File: src/rtl/ifq_pkg.sv
// Shared constants and width helpers for the instruction prefetch queue.
// Optional same-cycle bypass is enabled by defining IFQ_BYPASS_EN.
package ifq_pkg;

  localparam int XLEN_DEF = 32;
  localparam logic [31:0] NOP_INSTR = 32'h0000_0013;

  // Pointer width: pointers wrap naturally because DEPTH is a power of two.
  function automatic int ptr_width(input int depth);
    return $clog2(depth);
  endfunction

  // Count needs one extra bit to represent the full state (count == DEPTH).
  function automatic int count_width(input int depth);
    return $clog2(depth) + 1;
  endfunction

endpackage

File: src/rtl/ifq_storage.sv
// Flop-array storage for the prefetch queue: one synchronous write port and
// one asynchronous read port. Contents are intentionally not reset.
module ifq_storage
  import ifq_pkg::*;
#(
  parameter int DEPTH = 4,
  parameter int WIDTH = 64
) (
  input  logic                          clk,
  input  logic                          we,
  input  logic [ptr_width(DEPTH)-1:0]   waddr,
  input  logic [WIDTH-1:0]              wdata,
  input  logic [ptr_width(DEPTH)-1:0]   raddr,
  output logic [WIDTH-1:0]              rdata
);

  logic [WIDTH-1:0] mem [DEPTH];

  always_ff @(posedge clk) begin
    if (we) begin
      mem[waddr] <= wdata;
    end
  end

  assign rdata = mem[raddr];

endmodule

File: src/rtl/ifetch_queue.sv
// Instruction prefetch FIFO between ifetch and exec; flushed on jump_select.
// Define IFQ_BYPASS_EN to let an input pair reach the head in the same cycle when empty.
module ifetch_queue
  import ifq_pkg::*;
#(
  parameter int DEPTH = 4,
  parameter int XLEN  = XLEN_DEF
) (
  input  logic                            clk,
  input  logic                            rst,
  input  logic                            i_valid,
  input  logic [XLEN-1:0]                 f_instr_next,
  input  logic [XLEN-1:0]                 f_pc_next,
  output logic                            q_ready,
  output logic                            q_valid,
  output logic [XLEN-1:0]                 q_instr,
  output logic [XLEN-1:0]                 q_pc,
  input  logic                            e_ready,
  input  logic                            jump_select,
  output logic [count_width(DEPTH)-1:0]   q_count
);

  localparam int AW = ptr_width(DEPTH);
  localparam int CW = count_width(DEPTH);
  localparam logic [CW-1:0] FULL = CW'(DEPTH);

  // Handshakes: a push happens when i_valid & q_ready, a pop when
  // q_valid & e_ready, both taking effect at the next rising clk edge.
  logic [AW-1:0]     wr_ptr;
  logic [AW-1:0]     rd_ptr;
  logic [CW-1:0]     count;
  logic              push;
  logic              pop;
  logic              bypass_hit;
  logic              bypass_take;
  logic              wr_en;
  logic              rd_adv;
  logic [2*XLEN-1:0] wdata;
  logic [2*XLEN-1:0] rdata;

  assign q_ready = !rst && (count != FULL);

`ifdef IFQ_BYPASS_EN
  assign bypass_hit = !rst && !jump_select && i_valid && (count == '0);
`else
  assign bypass_hit = 1'b0;
`endif

  assign q_valid     = !rst && ((count != '0) || bypass_hit);
  assign push        = i_valid && q_ready;
  assign pop         = q_valid && e_ready;
  // A bypassed pair consumed in the same cycle never touches storage.
  assign bypass_take = bypass_hit && e_ready;
  assign wr_en       = push && !bypass_take && !jump_select;
  assign rd_adv      = pop && !bypass_take;

  assign wdata   = {f_pc_next, f_instr_next};
  assign q_count = rst ? '0 : count;

  always_ff @(posedge clk) begin
    if (rst) begin
      wr_ptr <= '0;
      rd_ptr <= '0;
      count  <= '0;
    end else if (jump_select) begin
      wr_ptr <= '0;
      rd_ptr <= '0;
      count  <= '0;
    end else begin
      if (wr_en) begin
        wr_ptr <= wr_ptr + 1'b1;
      end
      if (rd_adv) begin
        rd_ptr <= rd_ptr + 1'b1;
      end
      case ({wr_en, rd_adv})
        2'b10:   count <= count + 1'b1;
        2'b01:   count <= count - 1'b1;
        default: count <= count;
      endcase
    end
  end

  always_comb begin
    q_instr = XLEN'(NOP_INSTR);
    q_pc    = '0;
    if (bypass_hit) begin
      q_instr = f_instr_next;
      q_pc    = f_pc_next;
    end else if (!rst && (count != '0)) begin
      {q_pc, q_instr} = rdata;
    end
  end

  ifq_storage #(
    .DEPTH (DEPTH),
    .WIDTH (2*XLEN)
  ) u_storage (
    .clk   (clk),
    .we    (wr_en),
    .waddr (wr_ptr),
    .wdata (wdata),
    .raddr (rd_ptr),
    .rdata (rdata)
  );

endmodule

File: config.mk
export PLATFORM = asap7
export DESIGN_NAME = ifetch_queue
export DESIGN_NICKNAME = d
export VERILOG_FILES = /design/src/rtl/ifq_pkg.sv /design/src/rtl/ifq_storage.sv /design/src/rtl/ifetch_queue.sv
export SDC_FILE = /design/constraint.sdc
export NUM_CORES = 1
export LEC_CHECK = 0
export ABC_AREA = 1
export BUFFER_PORTS_ARGS = -buffer_cell BUFx2_ASAP7_75t_R
export CORE_MARGIN = 1
export CORE_UTILIZATION = 60
export CORNER = TC
export CTS_CLUSTER_SIZE = 30
export DETAILED_ROUTE_END_ITERATION = 10
export PLACE_DENSITY = 0.81
export SETUP_SLACK_MARGIN = 10.0
export SYNTH_ARGS = -nofsm -noshare
export SYNTH_HDL_FRONTEND = slang
export SYNTH_HIERARCHICAL = 1
export SYNTH_MINIMUM_KEEP_SIZE = 0
export SYNTH_SLANG_ARGS = --single-unit
File: constraint.sdc
# times in ps, capacitances in fF
create_clock -name clk -period 380 [get_ports clk]
set_input_delay 57 -clock clk [delete_from_list [all_inputs] [get_ports clk]]
set_output_delay 57 -clock clk [all_outputs]
set_load 1 [all_outputs]
### Word level (Yosys, flattened, before mapping)

Memory sizes are Yosys's and may differ from the RTL's. A register that Yosys moved wholly into a read port is not among the register bits.
Cells that the tools add are included.

| word-level totals | value |
|---|---|
| bits in registers | 7 |
| latch bits | 0 |
| bits in writable memories | 256 |
| bits in read-only memories | 0 |
| output and inout port bits | 69 |
| logic and storage cells | 29 |
| memories kept | 1 |

Memory list:

| name | words | bits a word | rd ports | clocked after memory_dff | wr ports | RTL line | text |
|---|---|---|---|---|---|---|---|
| u_storage.mem | 4 | 64 | 1 | 1 | 1 | ifq_storage.sv:17 | `logic [WIDTH-1:0] mem [DEPTH];` |

| operators by class | value |
|---|---|
| $add $sub $neg | 4 |
| multiply operators | 0 |
| divide/modulo/power cells | 0 |
| magnitude comparators | 0 |
| eq/ne operators | 3 |
| shift operators | 0 |
| multiplexer cells | 8 |
| bitwise gates (word level) | 0 |
| reduce and logical (&&, ||, !) cells | 10 |

Operators with widths:

| operator | count |
|---|---|
| 32-bit 2-to-1 mux | 2 |
| 3-bit case mux with 2 select lines | 1 |
| 1-bit logical AND | 5 |
| 2-bit by 1-bit adder with 2-bit output, second input constant | 2 |
| 2-bit 2-to-1 mux | 2 |
| 3-bit by 1-bit adder with 3-bit output, second input constant | 1 |
| 3-bit 2-to-1 mux | 1 |
| 3-bit != test, second input constant | 1 |
| 3-bit nonzero test | 1 |
| 3-bit by 1-bit subtractor with 3-bit output, second input constant | 1 |
| 2-bit by 1-bit == test with 1-bit output, second input constant | 1 |
| 2-bit == test, second input constant | 1 |
| 1-bit zero test | 2 |
| 1-bit 2-to-1 mux | 2 |
| 2-bit nonzero test | 1 |
| 2-bit OR reduction | 1 |

### Depth between registers and ports, before layout

Gate-level depths: netlist of run 1.

| logic depth | value |
|---|---|
| depth after elaboration | 6 |
| mapped depth | 10 |
| gate-level depth less buffers | 8 |

### By module

The synthesis of run 1 kept the hierarchy.

By module, submodules not included:

| module | instances | cells an instance | area an instance (um2) |
|---|---|---|---|
| ifq_storage | 1 | 1,814 | 233.703 |
| ifetch_queue | 1 | 133 | 13.618 |

### Least setup slack after synthesis of run 1

No wires, ideal clock.

| timing path | value |
|---|---|
| path kind | flip-flop to flip-flop |
| start point | reg count[1] |
| end point | mem u_storage.mem[2][31] |
| setup time | 20.5 ps |
| data arrival time | 264.3 ps |
| required time | 359.5 ps |
| setup slack | 95.2 ps |
| stages on the path, launching flop included | 10 |
| path buffers | 2 |
| path through | DFFHQNx1 NAND2x1 NOR2x2 NOR2x2 INVx2 NOR2x2 BUFx12f BUFx12f NAND3x2 NAND2x2 |

| on the way | value |
|---|---|
| longest elaborated chain between the ends | 6 |

Ends and longest elaborated chain:

| element | RTL line | text |
|---|---|---|
| start, declared | ifetch_queue.sv:31 | `logic [CW-1:0] count;` |
| start signal, assigned | ifetch_queue.sv:77 | `2'b10: count <= count + 1'b1;` |
| start signal, assigned | ifetch_queue.sv:78 | `2'b01: count <= count - 1'b1;` |
| start signal, assigned | ifetch_queue.sv:79 | `default: count <= count;` |
| 3-bit != test | ifetch_queue.sv:41 | `assign q_ready = !rst && (count != FULL);` |
| 1-bit logical AND | ifetch_queue.sv:41 |  |
| 1-bit logical AND | ifetch_queue.sv:50 | `assign push = i_valid && q_ready;` |
| 1-bit logical AND | ifetch_queue.sv:54 | `assign wr_en = push && !bypass_take && !jump_select;` |
| via wr_en | ifetch_queue.sv:36 | `logic wr_en;` |
| 1-bit 2-to-1 mux | ifq_storage.sv:20 | `if (we) begin` |
| 1-bit 2-to-1 mux (not written as such) | ifq_storage.sv:21 | `mem[waddr] <= wdata;` |
| end, declared | ifq_storage.sv:17 |  |

The timed path passes the listed nets, and every way through them passes these cells.

==> flow_summary.toml, run 1 <==
[outcome]
status = "finished with violations"
violations = "setup timing"

[placement]
gp_congestion = 0.529
hpwl_um = 2730
numPortBuffers = 137

[detailed_routing]
wire_per_inst_um = 2.14
drc = 0
drt-m2-wl_um = 1980
drt_iter0_drc = 242
wirelength_um = 4910
wl_m4_um = 362
wl_m3_um = 2460
vias = 15900
via_per_inst = 6.93
drtPass1Iterations = 4
antenna_left = 0

[die]
die_w_um = 22.3
die_area_sq_um = 497
die_height_um = 22.3
core_sq_um = 405
start_util = 0.611
row_count = 74
io_pins = 138

[sta]
finalCriticalPeriod_ps = 405
skew_ps = 5.49
fmaxAchievable_ghz = 2.47
grt_setup_unrepaired = "yes"
hold_viol = 0
setup_tns_ps = -1247
relSlewSlack = 0.168
finalWorstSetupSlack_ps = -24.6
worst_pin_slew_ps = 266
slew_violations = 0
finalSetupViolCount = 64
period_share = 1.06

[synthesis]
async_flop_share = 0
ys_ff_latch = 263
postSynthCellCount = 1947
syn_avg_cell_area_sq_um = 0.127
ys_types = 24
syn_nets = 2016
syn_area_sq_um = 247
yosys_warnings = 33
ys.flop_type = "DFFHQNx1"
yosysSeqAreaShare = 0.310

[job]
max_cap_violations = 0

[layout]
diodes = 0
drive_gt1_frac = 0.247
fin_nets = 2190
area_growth_pct = 11.0
layout.cells.most_common = "OAI21x1"
final_cell_mix = "OAI21x1 (517), INVx1 (328), NOR2x1 (317)"
fin_util = 0.678

[worst_hold_path]
hold_path_end = "u_storage/mem[3][13]"
hold_class = "in2reg"
min_from = "f_instr_next[13]"
hold_depth = 4

[critical_path]
critPathMaxFanout = 16
r2r_setup_slack_ps = 27
crit_path_end_kind = "primary output"
crit_start = "rd_ptr[0]"
arrival_ps = 348
reg2regPathDepth = 8
timing.rr.start = "count[1]"
start_kind = "flop"
timing.rr.end = "u_storage/mem[2][19]"
crit_required_ps = 323
crit_type = "reg2out"

[power]
switching_share = 0.272
pwr-share-comb = 0.160
cellPowerDensity_nw_per_um2 = 7150
seq_power_share = 0.492
power.internal_uw = 1430
ir_worst_vdd_uv = 2420
p_switching_uw = 534
leakagePower_uw = 0.272
power_frac_clock = 0.348

[global_routing]
grt_max_degree = 95
grt_pass1_wl_um = 7710
grt-ovfl-total = 0
grtUsageTotal = 0.117
grt_pass1_vias = 15500

[clock_network]
clockBufferDepth = 3
path_clk_slew_ps = 15
cts_tree = "built"
cts_buffers = 34
clkSinkCount = 263
htreeDepth = 2
clk_latency_ps = 96
root_buffer = "BUFx4"
[power groups by stage]
stage	clock network [uW]	logic [uW]	registers [uW]
floorplan	0	254	987
global placement	0	292	990
detailed placement	0	296	991
CTS	685	313	966
global route	714	333	968
finish	682	314	966
[cells by family (layout without fill, tap and decap cells)]
family                 count (synthesis)  count (layout)  synth area share
flip-flops                           263             263             0.310
buffers and inverters                487             684             0.133
AO/OA/AOI/OAI                        527             527             0.248
AND/OR/NAND/NOR                      670             670             0.309
[registers in the layout (all words and copies together) (netlist names)]
name           cells
count              3
rd_ptr             2
wr_ptr             2
u_storage/mem    256
[through the flow]
stage | instance area [sq um] | setup slack (ps) | std cells | power, uW | hold WS, ps
after global routing | 274 | -39.2 | 2292 | 2020 | 0.813
after floorplan | 247 | 95.2 | 1947 | 1240 | 63.8
after global placement | 250 | 49.5 | 2121 | 1280 | 64.8
final | 274 | -24.6 | 2292 | 1960 | 8.02
after detailed placement | 250 | 44.7 | 2121 | 1290 | 65.2
after CTS | 270 | -15.6 | 2275 | 1960 | 0.904
[worst max-delay path by stage]
stage / depth (start not counted) / endpoint / slack (ps)
floorplan: 9 / u_storage/mem[2][31] / 95
global placement: 9 / u_storage/mem[0][37] / 50
detailed placement: 8 / u_storage/mem[1][24] / 45
CTS: 8 / q_pc[31] / -16
global route: 10 / q_instr[11] / -39
finish: 10 / q_instr[18] / -25
[routing by layer]
metal / track usage / vias to the layer above / part of all wire
M1: - / 6344 / -
M3: 0.243 / 718 / 0.50
M4: 0.0232 / 120 / 0.074
M5: 0.0247 / 0 / 0.024
M7: 0 / - / 0
M6: 0 / 0 / 0
M2: 0.278 / 8708 / 0.40
[cell usage after synthesis, types with 3 or more instances]
cell	count	area, sq um
OA21x2	3	0.306
NAND3x1	88	14.1
BUFx4f	12	1.40
AOI21x1	4	0.467
BUFx6f	24	3.50
NAND3x2	40	11.7
NAND2x1	94	8.22
NAND2x2	44	6.42
DFFHQNx1	263	76.7
BUFx2	27	1.97
OR2x2	3	0.262
AND2x2	65	5.69
BUFx3	64	5.60
NOR2x2	9	1.31
INVx2	5	0.292
OAI21x1	517	60.3
NOR2x1	324	28.3
AO21x1	3	0.262
BUFx12f	21	5.51
INVx1	333	14.6
[worst max-delay path, cell delays in order, from the launching register on]
cell	delay, ps
DFFHQNx1	65
INVx4	14
BUFx12f	20
BUFx12f	17
BUFx6f	22
BUFx12f	25
OAI21x1	16
NOR2x1	14
NOR2x1	13
AND2x2	20
BUFx2	18
[final cells by class]
class                   instances  area [sq um]
fillers                      2024           130
multi-input cells            1197           138
repair inverters                4         0.583
clock buffers                  58          8.00
inverters                     339          15.4
flip-flops and latches        263          76.7
repair buffers                282          31.3
well taps                     148          4.32
clock inverters                 1        0.0729
[repair_timing]
item | 4_1_cts | 5_1_grt
endpoints found under the setup margin | 64 | 65
hold buffers | 65 | 1
cloned | 15 | 11
gates resized for setup | 76 | 55
endpoints found under the hold margin | 259 | 1
pin swaps | 15 | 25
setup buffers | 15 | 6
Note: power is estimated with default switching activity, not from simulation.
==> run 2, diff against run 1 <==
--- a/config.mk
+++ b/config.mk
@@ -7,6 +7,7 @@
 export LEC_CHECK = 0
 export ABC_AREA = 1
 export BUFFER_PORTS_ARGS = -buffer_cell BUFx2_ASAP7_75t_R
+export CORE_ASPECT_RATIO = 0.5
 export CORE_MARGIN = 1
 export CORE_UTILIZATION = 60
 export CORNER = TC
==> constraint.sdc (replaced) <==
# times in ps, capacitances in fF
create_clock -name clk -period 430 [get_ports clk]
set_input_delay 64.5 -clock clk [delete_from_list [all_inputs] [get_ports clk]]
set_output_delay 64.5 -clock clk [all_outputs]
set_load 1 [all_outputs]
==> flow_summary.toml, run 2 (synthesis gave the netlist of run 1 again) <==
[die]
core_sq_um = 403
start_util = 0.614
die_w_um = 30.7
io_pins = 138
die_area_sq_um = 502
die_height_um = 16.4
row_count = 52

[job]
max_cap_violations = 0

[global_routing]
grt_max_degree = 117
grt_pass1_wl_um = 6730
grtUsageTotal = 0.101
grt_pass1_vias = 14400
grt-ovfl-total = 0

[power]
power.internal_uw = 1180
seq_power_share = 0.517
cellPowerDensity_nw_per_um2 = 6430
p_switching_uw = 460
switching_share = 0.280
totalPowerFinal_uw = 1640
ir_worst_vdd_uv = 3930
pwr-share-comb = 0.157
leakagePower_uw = 0.230
power_frac_clock = 0.326

[worst_hold_path]
hold_class = "in2reg"

[layout]
nFillCells = 2169
largest_register = "u_storage/mem"
area_growth_pct = 3.22
largest_reg_flops = 256
diodes = 0
fin_area_sq_um = 255
layout.cells.most_common = "OAI21x1"
register_area_sq_um = 76.7
fin_util = 0.634
drive_gt1_frac = 0.186
multiInputGateArea_sq_um = 138
stdcell_count = 2122
final_cell_mix = "OAI21x1 (517), INVx1 (328), NOR2x1 (324)"
fin_nets = 2051
top_regs = "u_storage/mem (256), count (3)"

[critical_path]
crit_type = "reg2out"
crit_start = "rd_ptr[0]"
r2r_setup_slack_ps = 74
arrival_ps = 354
timing.rr.end = "u_storage/mem[1][27]"
timing.rr.start = "count[0]"
critPathMaxFanout = 76
crit_required_ps = 366
endpoint = "q_instr[24]"
crit_path_end_kind = "primary output"
start_kind = "flop"
reg2regPathDepth = 7

[sta]
setup_tns_ps = 0
period_share = 0.973
hold_viol = 0
fmaxAchievable_ghz = 2.39
worst_pin_slew_ps = 309
slew_violations = 0
skew_ps = 9.29
grt_setup_unrepaired = "yes"
relSlewSlack = 0.0328
finalCriticalPeriod_ps = 418
finalSetupViolCount = 0

[placement]
post_dp_cell_area_sq_um = 248
numPortBuffers = 137
hpwl_um = 2510
gp_congestion = 0.547
dp_cells = 2096

[detailed_routing]
antenna_left = 0
wirelength_um = 4120
wire_per_inst_um = 1.94
vias = 14900
drc = 0
drtPass1Iterations = 4
via_per_inst = 7.03
drt_iter0_drc = 276

[outcome]
status = "finished clean"

[clock_network]
cts_setup_buffers = 0
cts_buffers = 15
clockBufferDepth = 3
clk_latency_ps = 86
path_clk_slew_ps = 18
htreeDepth = 1
cts_tree = "built"
cts_hold_buf = 0
clkSinkCount = 263
root_buffer = "BUFx8"
==> run 2: metal layers <==
layer  GRT usage  wire length [um]
M3         0.220              2100
M7             0                 0
M5        0.0177               126
M2         0.233              1640
M6             0                 0
M4        0.0158               254
==> run 2: repair_timing <==
item | 4_1_cts | 5_1_grt
gates resized for setup | 3 | 14
endpoints found under the setup margin | 41 | 59
pin swaps | 0 | 0
==> run 2: layout make-up <==
| cell class | count | area share |
|---|---|---|
| clock buffers | 23 | 0.0219 |
| clock inverters | 3 | 0.00211 |
| inverters | 339 | 0.0607 |
| multi-input cells | 1197 | 0.539 |
| flip-flops and latches | 263 | 0.300 |
| well taps | 131 | 0.0150 |
| repair buffers | 166 | 0.0605 |
==> run 2: worst min path at each step <==
stage                               from                    to  slack, ps  depth (start not counted)
floorplan            u_storage/mem[1][0]   u_storage/mem[1][0]         64                          3
global placement    u_storage/mem[1][33]  u_storage/mem[1][33]         65                          3
detailed placement  u_storage/mem[1][14]  u_storage/mem[1][14]         65                          3
CTS                      f_instr_next[3]   u_storage/mem[3][3]          6                          3
global route             f_instr_next[5]   u_storage/mem[1][5]          6                          3
finish                   f_instr_next[3]   u_storage/mem[3][3]          9                          3
==> run 2: power by group through the flow <==
stage / clock [uW] / sequential, uW / combinational (uW)
after floorplan: 0 / 872 / 224
after global placement: 0 / 874 / 256
after detailed placement: 0 / 875 / 258
after CTS: 540 / 851 / 259
after global routing: 559 / 851 / 273
final: 535 / 850 / 257
==> run 2: per-stage QoR <==
stage	hold WS [ps]	setup WS [ps]
after floorplan	63.8	145
after global placement	64.6	69.3
after detailed placement	65.0	68.0
after CTS	5.74	10.0
after global routing	6.15	7.83
final	9.35	11.8
==> run 2: worst max-delay path: stages, from the launching register on <==
cell	delay, ps
DFFHQNx1	68
INVx4	17
BUFx10	41
OAI21x1	33
NOR2x1	17
NOR2x1	11
AND2x2	19
BUFx2	18
